===== config.mk =====
export PLATFORM = asap7
export DESIGN_NAME = div_rem_unit
export DESIGN_NICKNAME = d
export VERILOG_FILES = /design/src/rtl/div_rem_unit.sv
export SDC_FILE = /design/constraint.sdc
export NUM_CORES = 1
export LEC_CHECK = 0
export BUFFER_PORTS_ARGS = -buffer_cell BUFx2_ASAP7_75t_R
export CAP_MARGIN = 5
export CORE_UTILIZATION = 55
export CORNER = WC
export CTS_BUF_LIST = BUFx4_ASAP7_75t_R BUFx8_ASAP7_75t_R BUFx16f_ASAP7_75t_R
export DETAILED_ROUTE_END_ITERATION = 10
export PLACE_DENSITY_LB_ADDON = 0.2
export SYNTH_ARGS = -nofsm -noshare
export SYNTH_HDL_FRONTEND = slang
export SYNTH_SLANG_ARGS = --single-unit

===== constraint.sdc =====
# times in ps, capacitances in fF
create_clock -name clk -period 799 [get_ports clk]
set_input_delay 79.9 -clock clk [delete_from_list [all_inputs] [get_ports clk]]
set_output_delay 79.9 -clock clk [all_outputs]
set_load 1 [all_outputs]

===== src/rtl/div_rem_unit.sv =====
// rtl/div_rem_unit.sv - multi-cycle RV32M DIV/DIVU/REM/REMU unit, radix-2 restoring
//
// Ports:
//   clk, rst_n          clock, asynchronous active-low reset
//   start               request, sampled only while busy = 0
//   abort               synchronous flush, cancels the operation in flight
//   div_op[1:0]         funct3[1:0]: 00 DIV, 01 DIVU, 10 REM, 11 REMU
//   src1_value          dividend (rs1)
//   src2_value          divisor (rs2)
//   busy                high in CALC, FIX and DONE
//   done                one-cycle pulse while result is valid
//   result              quotient or remainder, held until the next result
//
// Optional macro DIV_SPECIAL_FASTPATH_EN: divide-by-zero and signed overflow
// finish in the accept cycle instead of running the full iteration.

module div_rem_unit #(
    parameter int DATA_WIDTH = 32,
    parameter int END_IDX    = DATA_WIDTH - 1
) (
    input  logic             clk,
    input  logic             rst_n,
    input  logic             start,
    input  logic             abort,
    input  logic [1:0]       div_op,
    input  logic [END_IDX:0] src1_value,
    input  logic [END_IDX:0] src2_value,
    output logic             busy,
    output logic             done,
    output logic [END_IDX:0] result
);

    localparam int CNT_W = $clog2(DATA_WIDTH + 1);
    localparam logic [CNT_W-1:0] LAST_ITER = CNT_W'(DATA_WIDTH - 1);
    localparam logic [END_IDX:0] MIN_VAL   = {1'b1, {END_IDX{1'b0}}};

    typedef enum logic [1:0] {
        S_IDLE,
        S_CALC,
        S_FIX,
        S_DONE
    } state_t;

    state_t state, next_state;

    logic [END_IDX:0] quo_q;       // dividend shifting out, quotient shifting in
    logic [END_IDX:0] dvsr_q;
    logic [END_IDX:0] rem_q;       // always < divisor after each step, so W bits suffice
    logic [CNT_W-1:0] cnt_q;
    logic [1:0]       op_q;
    logic             neg_q_q;
    logic             neg_r_q;
    logic             div_zero_q;
    logic             ovf_q;
    logic [END_IDX:0] src1_q;

    // Operand decode in IDLE
    logic             accept;
    logic             is_signed;
    logic             src1_neg;
    logic             src2_neg;
    logic             div_zero_in;
    logic             ovf_in;
    logic             fast_take;
    logic [END_IDX:0] src1_mag;
    logic [END_IDX:0] src2_mag;

    assign accept      = (state == S_IDLE) && start && !abort;
    assign is_signed   = !div_op[0];
    assign src1_neg    = is_signed && src1_value[END_IDX];
    assign src2_neg    = is_signed && src2_value[END_IDX];
    assign div_zero_in = (src2_value == '0);
    assign ovf_in      = is_signed && (src1_value == MIN_VAL) && (src2_value == '1);
    // The magnitude of the most negative value wraps back to itself, which is
    // the correct unsigned magnitude.
    assign src1_mag    = src1_neg ? ('0 - src1_value) : src1_value;
    assign src2_mag    = src2_neg ? ('0 - src2_value) : src2_value;

`ifdef DIV_SPECIAL_FASTPATH_EN
    logic [END_IDX:0] special_res_in;
    assign fast_take = div_zero_in || ovf_in;
    always_comb begin
        special_res_in = '0;
        if (div_zero_in) begin
            special_res_in = div_op[1] ? src1_value : '1;
        end else begin
            special_res_in = div_op[1] ? '0 : MIN_VAL;
        end
    end
`else
    assign fast_take = 1'b0;
`endif

    // One restoring step: shift {rem, dividend} left and trial-subtract.
    // The extra top bit of the difference is its sign.
    logic [DATA_WIDTH:0] shifted;
    logic [DATA_WIDTH:0] diff;
    logic                q_bit;

    assign shifted = {rem_q, quo_q[END_IDX]};
    assign diff    = shifted - {1'b0, dvsr_q};
    assign q_bit   = !diff[DATA_WIDTH];

    // Sign fix-up and special-case overrides
    logic [END_IDX:0] quo_fix;
    logic [END_IDX:0] rem_fix;
    logic [END_IDX:0] fix_res;

    assign quo_fix = neg_q_q ? ('0 - quo_q) : quo_q;
    assign rem_fix = neg_r_q ? ('0 - rem_q) : rem_q;

    always_comb begin
        fix_res = op_q[1] ? rem_fix : quo_fix;
        if (div_zero_q) begin
            fix_res = op_q[1] ? src1_q : '1;
        end else if (ovf_q) begin
            fix_res = op_q[1] ? '0 : MIN_VAL;
        end
    end

    // State register
    always_ff @(posedge clk or negedge rst_n) begin
        if (!rst_n) begin
            state <= S_IDLE;
        end else begin
            state <= next_state;
        end
    end

    // Next-state logic
    always_comb begin
        next_state = state;
        case (state)
            S_IDLE: begin
                if (accept) begin
                    next_state = fast_take ? S_DONE : S_CALC;
                end
            end
            S_CALC: begin
                if (cnt_q == LAST_ITER) begin
                    next_state = S_FIX;
                end
            end
            S_FIX:   next_state = S_DONE;
            S_DONE:  next_state = S_IDLE;
            default: next_state = S_IDLE;
        endcase
        if (abort) begin
            next_state = S_IDLE;
        end
    end

    assign busy = (state != S_IDLE);
    assign done = (state == S_DONE);

    // Datapath
    always_ff @(posedge clk or negedge rst_n) begin
        if (!rst_n) begin
            quo_q      <= '0;
            dvsr_q     <= '0;
            rem_q      <= '0;
            cnt_q      <= '0;
            op_q       <= '0;
            neg_q_q    <= 1'b0;
            neg_r_q    <= 1'b0;
            div_zero_q <= 1'b0;
            ovf_q      <= 1'b0;
            src1_q     <= '0;
            result     <= '0;
        end else begin
            case (state)
                S_IDLE: begin
                    if (accept) begin
                        quo_q      <= src1_mag;
                        dvsr_q     <= src2_mag;
                        rem_q      <= '0;
                        cnt_q      <= '0;
                        op_q       <= div_op;
                        neg_q_q    <= src1_neg ^ src2_neg;
                        neg_r_q    <= src1_neg;
                        div_zero_q <= div_zero_in;
                        ovf_q      <= ovf_in;
                        src1_q     <= src1_value;
`ifdef DIV_SPECIAL_FASTPATH_EN
                        if (fast_take) begin
                            result <= special_res_in;
                        end
`endif
                    end
                end
                S_CALC: begin
                    if (!abort) begin
                        rem_q <= q_bit ? diff[END_IDX:0] : shifted[END_IDX:0];
                        quo_q <= {quo_q[END_IDX-1:0], q_bit};
                        cnt_q <= cnt_q + CNT_W'(1);
                    end
                end
                S_FIX: begin
                    if (!abort) begin
                        result <= fix_res;
                    end
                end
                default: ;
            endcase
        end
    end

endmodule


# Word-level counts from Yosys, hierarchy flattened
# Cells that the tools add are included.
# Widths: inputs -> output; s select.
totals:
  output_inout_bits: 34
  regBits: 174
  inputBits: 70
classes:
  mux: 23
  n_bitwise: 2
  reduce_logical: 17
  n_eq_ne: 10
  n_addsub: 6
ops:
  columns: ["operator", "count"]
  rows:
  - ["$mux 32", 14]
  - ["$pmux 32 s2", 2]
  - ["$sub 1x32->32 const A", 4]
  - ["$eq 32x32->1 const B", 2]
  - ["$sub 33x32->33", 1]
  - ["$logic_not 32->1", 1]
  - ["$mux 6", 2]
  - ["$pmux 6 s2", 1]
  - ["$pmux 2 s4", 1]
  - ["$add 6x1->6 const B", 1]
  - ["$eq 6x5->1 const B", 1]
  - ["$logic_and 1x1->1", 6]
  - ["$mux 2", 3]
  - ["$ne 3x3->1 const B", 2]
  - ["$reduce_and 2->1", 3]
  - ["$eq 2x2->1 const B", 2]
  - ["$ne 2x2->1 const B", 2]
  - ["$reduce_bool 2->1", 2]
  - ["$logic_not 1->1", 3]
  - ["$reduce_and 3->1", 1]
  - ["$eq 2x1->1 const B", 1]
  - ["$logic_not 2->1", 1]
  - ["$not 1->1", 1]
  - ["$xor 1x1->1", 1]

# Longest topological paths before layout
# Gate-level depths: netlist (run 1).
logic_depth:
  word_depth: 6
  depth_mapped: 15
  ltp_nobuf: 13

# Worst setup path before layout (run 1)
# No wires, ideal clock.
synth_timing:
  kind: "input to register"
  startpoint: "in src1_value[4]"
  endpoint: "reg quo_q[29]"
  stages: 11
  t_arrival_ps: 714.9
  n_path_buf: 1
  required_ps: 764.2
  setup_time_ps: 34.8
  path_slack_ps: 49.3
  cell_sequence: "OR5x1 -> OR4x1 -> OR5x1 -> OR5x1 -> OR3x1 -> OR3x1 -> BUFx2 -> OA21x2 -> XOR2x2 -> OA211x2 -> AO21x1"
synth_between:
  elab_chain_cells: 4
synth_lines:
  columns: ["element", "line_no", "source"]
  rows:
  - ["start, declared", "26", "input logic [END_IDX:0] src1_value,"]
  - ["$sub 1x32->32", "76", "assign src1_mag = src1_neg ? ('0 - src1_value) : src1_value;"]
  - ["$mux 32", "76", null]
  - ["$mux 32", "173", "if (accept) begin"]
  - ["$pmux 32 s2", "171", "case (state)"]
  - ["end signal, assigned", "174", "quo_q <= src1_mag;"]
  - ["end signal, assigned", "194", "quo_q <= {quo_q[END_IDX-1:0], q_bit};"]
  - ["end, declared", "46", "logic [END_IDX:0] quo_q;"]
# Every way passes these cells. The select of a mux whose other input is x is not followed.
# A chain may end at the register's enable or synchronous reset.

# Final worst setup path (run 1)
layout_timing:
  startpoint: "reg dvsr_q[0]"
  endpoint: "reg rem_q[24]"
layout_between:
  elab_chain_cells: 4
layout_lines:
  columns: ["element", "line_no", "source"]
  rows:
  - ["start, declared", "47", "logic [END_IDX:0] dvsr_q;"]
  - ["start signal, assigned", "175", "dvsr_q <= src2_mag;"]
  - ["$sub 33x32->33", "101", "assign diff = shifted - {1'b0, dvsr_q};"]
  - ["$mux 32", "193", "rem_q <= q_bit ? diff[END_IDX:0] : shifted[END_IDX:0];"]
  - ["$mux 32", "192", "if (!abort) begin"]
  - ["$pmux 32 s2", "171", null]
  - ["end signal, assigned", "193", null]
  - ["end, declared", "48", "logic [END_IDX:0] rem_q;"]
# Every way passes these cells. The select of a mux whose other input is x is not followed.

==> results of run 1 <==
[worst max-delay path: stages, from the launching register on]
cell                     delay [ps]
DFFASRHQNx1_ASAP7_75t_R          96
INVx1_ASAP7_75t_R                33
NAND2x1_ASAP7_75t_R              25
FAx1_ASAP7_75t_R                 48
INVx1_ASAP7_75t_R                28
MAJx2_ASAP7_75t_R                45
OA21x2_ASAP7_75t_R               28
OA22x2_ASAP7_75t_R               49
OA211x2_ASAP7_75t_R              55
OA21x2_ASAP7_75t_R               42
OR3x1_ASAP7_75t_R                82
NAND2x1_ASAP7_75t_R              87
AND5x1_ASAP7_75t_R               79
AO221x1_ASAP7_75t_R              33
[per-layer routing]
metal / track usage / vias to the layer above / part of all wire
M1: - / 5949 / -
M3: 0.2694 / 1046 / 0.51
M2: 0.2983 / 8902 / 0.35
M7: 0 / - / 0
M6: 0 / 0 / 0
M5: 0.02451 / 0 / 0.022
M4: 0.02524 / 120 / 0.11
[how the worst min path moves through the flow]
stage / endpoint / slack, ps
6_report: result[7] / 6
5_1_grt: src1_q[3] / 0.1
4_1_cts: src1_q[3] / 0.3
3_5_place_dp: result[11] / 84
3_3_place_gp: result[8] / 83
2_1_floorplan: cnt_q[0] / 52
[power breakdown]
group	leakage, uW	switching, uW	total [uW]	internal, uW
Sequential	0.412	32.6	222	189
Combinational	2.06	105	236	129
Clock	0.144	88.3	223	134
[kinds of logic (layout without fill, tap and decap cells)]
group | count (synthesis) | in the layout | synth area share
xor+xnor | 181 | 181 | 0.1415
buf+inv | 245 | 415 | 0.06900
flops | 173 | 173 | 0.3196
fa+ha+maj | 21 | 21 | 0.01379
compound gates | 535 | 535 | 0.2741
other cells | 1 | 173 | 0.0002132
simple gates | 411 | 411 | 0.1818
[state kept, by name (all words and copies together) (netlist names)]
name / cells
src1_q: 32
ovf_q: 1
result: 32
quo_q: 32
neg_r_q: 1
dvsr_q: 32
neg_q_q: 1
div_zero_q: 1
rem_q: 32
op_q: 1
cnt_q: 6
state: 2
[metrics by stage]
stage                     area (um2)  hold WS, ps  utilization  total power, uW
after detailed placement       219.1        84.29       0.5928            451.5
final                          234.5        5.575       0.6347            680.9
after CTS                      234.3       0.2560       0.6339            680.8
after global placement         219.1        83.15       0.5928            449.3
after floorplan                212.7        51.65            -            417.1
after global routing           234.5      0.09753       0.6347            702.6
[area by class of cell]
type / count / area [um2]
clock buffers: 21 / 5.934
well taps: 142 / 4.141
tie cells: 173 / 7.567
fillers: 1997 / 135.0
clock inverters: 11 / 1.210
repair buffers: 256 / 19.13
flip-flops and latches: 173 / 65.58
multi-input cells: 1148 / 125.4
inverters: 127 / 5.584
[cell usage in the layout, fill, tap and decap left out, types with 20 or more instances in the layout]
master	count
NOR2x1_ASAP7_75t_R	52
BUFx2_ASAP7_75t_R	248
XOR2x2_ASAP7_75t_R	44
OR3x1_ASAP7_75t_R	62
XNOR2x2_ASAP7_75t_R	137
TIEHIx1_ASAP7_75t_R	173
AO32x1_ASAP7_75t_R	34
AND3x1_ASAP7_75t_R	65
AND2x2_ASAP7_75t_R	78
NAND2x1_ASAP7_75t_R	78
MAJx2_ASAP7_75t_R	20
AO21x1_ASAP7_75t_R	218
OR2x2_ASAP7_75t_R	20
DFFASRHQNx1_ASAP7_75t_R	173
INVx1_ASAP7_75t_R	126
AND4x1_ASAP7_75t_R	22
OA211x2_ASAP7_75t_R	68
OAI21x1_ASAP7_75t_R	28
AOI21x1_ASAP7_75t_R	51
OA21x2_ASAP7_75t_R	97
==> run summary, run 1 <==
The worst register-to-register path begins at dvsr_q[0]. After synthesis, the netlist uses 34 different library cells. The starting density of the core is 0.5552, and the number of global-route vias before repair is 14331.

The peak supply drop is 1.785 mV, and the worst-margin pin slew is 276.3 ps. The HPWL after detailed placement came out at 3507 um. The tools report the worst slew slack as a fraction of its limit as 0.1365.

Detailed routing inserted a total of 16017 vias. The tools report the antenna diode count as 0. The logs give 0 for the number of max-slew violations in the final report and 369.6 um2 for the floorplan core area. The signed area change from the synthesized netlist to the final layout was 14.31%; the worst slack after detailed placement was 19.08 ps.

In this run, placement finished with an instance count of 1906. DFFASRHQNx1_ASAP7_75t_R takes more of the synthesized area than any other cell. The gate count after technology mapping was 1567. The most common cell in the synthesized netlist is AO21x1_ASAP7_75t_R. For this run the aggregate overflow at the end of global routing stands at 0. The critical setup path kind is flop to flop. The first global-routing pass estimated 7437 um of wire. Count of endpoints failing hold in the final timing report: 0.

The register-to-register path setup slack was 27 ps; the power per cell area was 2903 nW/um2. Path type of the worst min-delay path: input pin to asynchronous set/reset pin. The number of primary I/O pins was 104. The worst register-to-register path has a depth of 13. Clock tree synthesis inserted a total of 17 buffers. Summed over all nets, wire length on M4 after detailed routing comes to 526 um.

The number of rows created at floorplan was 71; the final setup TNS was 0 ps. The clock input transition at the sequential cells of the worst setup and hold paths is 23 ps. Layout net count: 1967.

For the setup violation total in the final timing report, the log shows 0. The congestion estimate from routability-driven global placement came to 0.5879. The detailed-route DRC error count came out at 0. After synthesis the cells add up to 205.2 um2. The tools report the root buffer cell as BUFx4_ASAP7_75t_R.

Setup repair after global routing left no endpoint under its margin. The critical path starts at dvsr_q[0]. In this run the critical register-to-register path is captured at rem_q[24]. The final layout contains routed wiring with a total length of 4768 um. The H-tree generated during clock tree synthesis spans 4 levels. For this run, the number of standard cells in the final layout without fillers is 2051. The floorplan step defined a die boundary enclosing 454.3 um2.

The number of warnings reported in the yosys synthesis log was 1. The final worst-path setup slack is 27.02 ps. The mean number of vias per cell works out to 7.809. The tree built by TritonCTS fans out to 173 sinks. In this run, the number of DRC markers left after iteration 0 of detailed routing was 453.

The fraction of registers with async set or reset after synthesis was 1.000. The detailed router put a total of 1684 um of wire on M2. The most used flip-flop cell after synthesis is DFFASRHQNx1_ASAP7_75t_R.

The count of nets left with antenna violations once routing finished came out at 0. Entering global routing, the biggest net connects 84 pins. By count the netlist is led by AO21x1_ASAP7_75t_R, DFFASRHQNx1_ASAP7_75t_R, XNOR2x2_ASAP7_75t_R, INVx1_ASAP7_75t_R, BUFx2_ASAP7_75t_R. TritonCTS built the clock tree. The tools report the capture point of the worst path as rem_q[24].

Type of origin of the critical path: a flop. The flow ran to the end, and the final reports show no timing, DRC or antenna violations. The die is 21.31 um tall. The logs give 1.295 GHz for the maximum achievable frequency and 897 ps for the critical path arrival. The register bit count reported by yosys came out at 173. Reported leakage power: 2.620 uW. The M3 wire length is 2451 um.

The routed design could run at a clock period as short as 772.0 ps. The first TritonRoute pass finished after 4 iterations. Hold repair after CTS inserted 109 buffers. The maximum fanout along the worst path is 10, and the share of final-layout standard cells stronger than drive strength 1 is 0.3986. The clock reaches the later pin of the worst-skew pair after 164 ps. After clock tree synthesis, the setup repair step added 0 buffers.

In the post-synthesis netlist, the biggest area contributors are DFFASRHQNx1_ASAP7_75t_R, XNOR2x2_ASAP7_75t_R, AO21x1_ASAP7_75t_R. The area share of the largest cell type after synthesis was 0.3196; the critical path data required time was 924 ps. The run gives 0.3196 as the register area share after synthesis.

The total track usage was 0.1269; the horizontal die dimension was 21.31 um. The final routed wire length divided by cell count is 2.325 um. STA classifies the critical path endpoint as a flop.

Dividing the synthesized area by the synthesized cell count gives 0.1309 um2. During placement, the flow inserted port buffers numbering 103. The clock passes through at most 2 buffers. The tool flagged a number of max-cap violations equal to 0. The share of the cycle needed by the critical path after routing came out at 0.9662. For the final database, setup skew stands at 12.91 ps.
(Power assumes the default switching activity.)
==> inputs of run 2 (changes only) <==
--- a/config.mk
+++ b/config.mk
@@ -7,9 +7,11 @@
 export LEC_CHECK = 0
 export BUFFER_PORTS_ARGS = -buffer_cell BUFx2_ASAP7_75t_R
 export CAP_MARGIN = 5
+export CORE_MARGIN = 1.2
 export CORE_UTILIZATION = 55
 export CORNER = WC
 export CTS_BUF_LIST = BUFx4_ASAP7_75t_R BUFx8_ASAP7_75t_R BUFx16f_ASAP7_75t_R
+export CTS_CLUSTER_SIZE = 12
 export DETAILED_ROUTE_END_ITERATION = 10
 export PLACE_DENSITY_LB_ADDON = 0.2
 export SYNTH_ARGS = -nofsm -noshare
==> run summary, run 2 (synthesis gave the netlist of run 1 again) <==
The detailed router placed 16044 vias in this run. Count of endpoints failing hold in the final timing report: 0. In this run the core area contains 70 standard-cell rows. The tools report the total iterations of the first detailed-routing run as 4.

The tools report the kind of capture point of the worst setup path as a flop. The shortest period the worst path allows was 769.5 ps. Leaving out fill and tap cells, the most frequent cells in the layout are BUFx2_ASAP7_75t_R, AO21x1_ASAP7_75t_R, DFFASRHQNx1_ASAP7_75t_R, TIEHIx1_ASAP7_75t_R, XNOR2x2_ASAP7_75t_R.

Post-CTS setup buffer count: 0. Entering global routing, the biggest net connects 84 pins. The total power is 676.4 uW. The HPWL after detailed placement was 3573 um; the worst-margin pin slew was 258.3 ps. The number of global-route vias before repair is 14422. TritonCTS built the clock tree. The analysis attributes to cell leakage a power of 2.618 uW. The die is 21.71 um wide. For this design, the slowest cell found on the critical path is DFFASRHQNx1_ASAP7_75t_R. The number of max-slew violations in the final report is 0, and the share of final-layout standard cells stronger than drive strength 1 is 0.3990.

For this run, the top clock speed supported by timing is 1.300 GHz. Final setup TNS: 0 ps. The count of nets left with antenna violations once routing finished came out at 0. The setup skew after layout was 12.79 ps; the remaining global-route overflow was 0. Dividing the detail-routed wire length by the instance count gives 2.367 um.

Maximum fanout along the worst path: 10. The critical setup path kind was flop to flop. The worst setup path is launched from a flop.

Count of routing violations after the opening detailed-route iteration: 413. The clock input transition at the sequential cells of the worst setup and hold paths works out to 25 ps. The net count of the finished layout is 1968. For the detailed-route DRC error count, the log shows 0.

The tool flagged a number of max-cap violations equal to 0. The first global-routing pass estimated 7538 um of wire. Setup repair after global routing left no endpoint under its margin. The area growth from synthesis to layout is 14.52%. Leaving out fill and tap cells, the most frequent cell in the layout is BUFx2_ASAP7_75t_R. For the starting density of the core, the log shows 0.5647. For the worst slew slack as a fraction of its limit, the log shows 0.1929.

The height of the chip came out at 21.71 um. The critical path arrival was 894 ps. Hold timing on the final database bottoms out at a slack of 7.202 ps. The total track usage is 0.1221, and the number of port buffers is 103.

The run gives 0 as the antenna diode count. The flow ran to the end, and the final reports show no timing, DRC or antenna violations. The tools report the H-tree depth reported by CTS as 4.

The power per cell area came out at 2879 nW/um2. Summed over all layers, the routed wires come to 4853 um. The number of primary I/O pins was 104. Path type of the worst min-delay path: input pin to flop. The floorplan step defined a die boundary enclosing 471.5 um2. At the end of routability-driven placement, the weighted congestion stood at 0.5870. Clock tree synthesis inserted a total of 17 buffers.

IR analysis of the VDD net gives a maximum drop of 1.704 mV. For the worst-skew pair, the clock arrives at the later sink with an insertion delay of 164 ps. In this design, the stage delay of the slowest critical-path cell is 96 ps. Data on the critical path is required at its endpoint by 924 ps.

The critical path goes through INVx1 -> NAND2x1 -> FAx1 -> INVx1 -> MAJx2 -> OA21x2 -> OA22x2 -> OA211x2 -> OA21x2 -> OR3x1 -> NAND2x1 -> AND5x1 -> AO221x1. After detailed routing, the number of vias per cell comes to 7.826. Setup violations remaining at the end of the flow were counted as 0. The share of the cycle needed by the critical path after routing came out at 0.9630.

The worst register-to-register path has a setup slack of 30 ps. The number of clock sinks was 173. After floorplanning, the core was sized to cover 363.3 um2.

The number of buffers between clock root and the deepest sink came out at 2. The root buffer cell is BUFx4_ASAP7_75t_R.
[run 2: timing repair]
item                                   CTS  global route
endpoints found under the hold margin  142             4
setup endpoints to repair                0             0
hold buffers                           110             3
[run 2: final timing paths]
kind / start / endpoint / cells past startpoint
hold reg to reg: result[21] / result[21] / 1
setup / recovery: dvsr_q[0] / rem_q[24] / 13
max in group asynchronous: rst_n / dvsr_q[23] / 5
min in group asynchronous: rst_n / result[9] / 5
hold / removal: src2_value[9] / dvsr_q[9] / 5
setup reg to reg: dvsr_q[0] / rem_q[24] / 13
[run 2: power by group]
part / switching [uW] / leakage, uW / internal, uW / total (uW)
clock network: 92.3 / 0.138 / 125 / 217
logic: 105 / 2.07 / 129 / 236
registers: 34.0 / 0.412 / 189 / 223
total: 231 / 2.62 / 443 / 676
[run 2: worst max-delay path, delay by kind of cell, from the launching register on]
kind                       cells  cell delay, ps
and+or+nand+nor                4             273
DFF                            1              96
AOI/OAI and AO/OA              5             206
adders and majority gates      2              94
buffers and inverters          2              59
[run 2: final cells by class]
type / count / area (um2)
Multi-Input combinational cell: 1148 / 125.4
Inverter: 127 / 5.584
Clock inverter: 14 / 2.172
Sequential cell: 173 / 65.58
Tap cell: 140 / 4.082
Tie cell: 173 / 7.567
Clock buffer: 18 / 5.336
Fill cell: 1989 / 128.4
Timing Repair Buffer: 257 / 19.25
[run 2: per-stage QoR]
step | instances | util | instance area (um2) | worst slack [ps]
final | 2050 | 0.6467 | 235.0 | 29.54
after global routing | 2050 | 0.6467 | 235.0 | 9.908
after CTS | 2047 | 0.6461 | 234.8 | 32.78
after detailed placement | 1905 | 0.6031 | 219.1 | 28.73
after global placement | 1905 | 0.6031 | 219.1 | 35.23
after floorplan | 1739 | - | 212.7 | 49.35
[run 2: layer usage]
metal,up-vias,wire (um),GRT usage
M5,0,129,0.02758
M2,8950,1717,0.2842
M3,1034,2499,0.2588
M1,5951,-,-
M6,0,0,0
M7,-,0,0
M4,109,507,0.02155
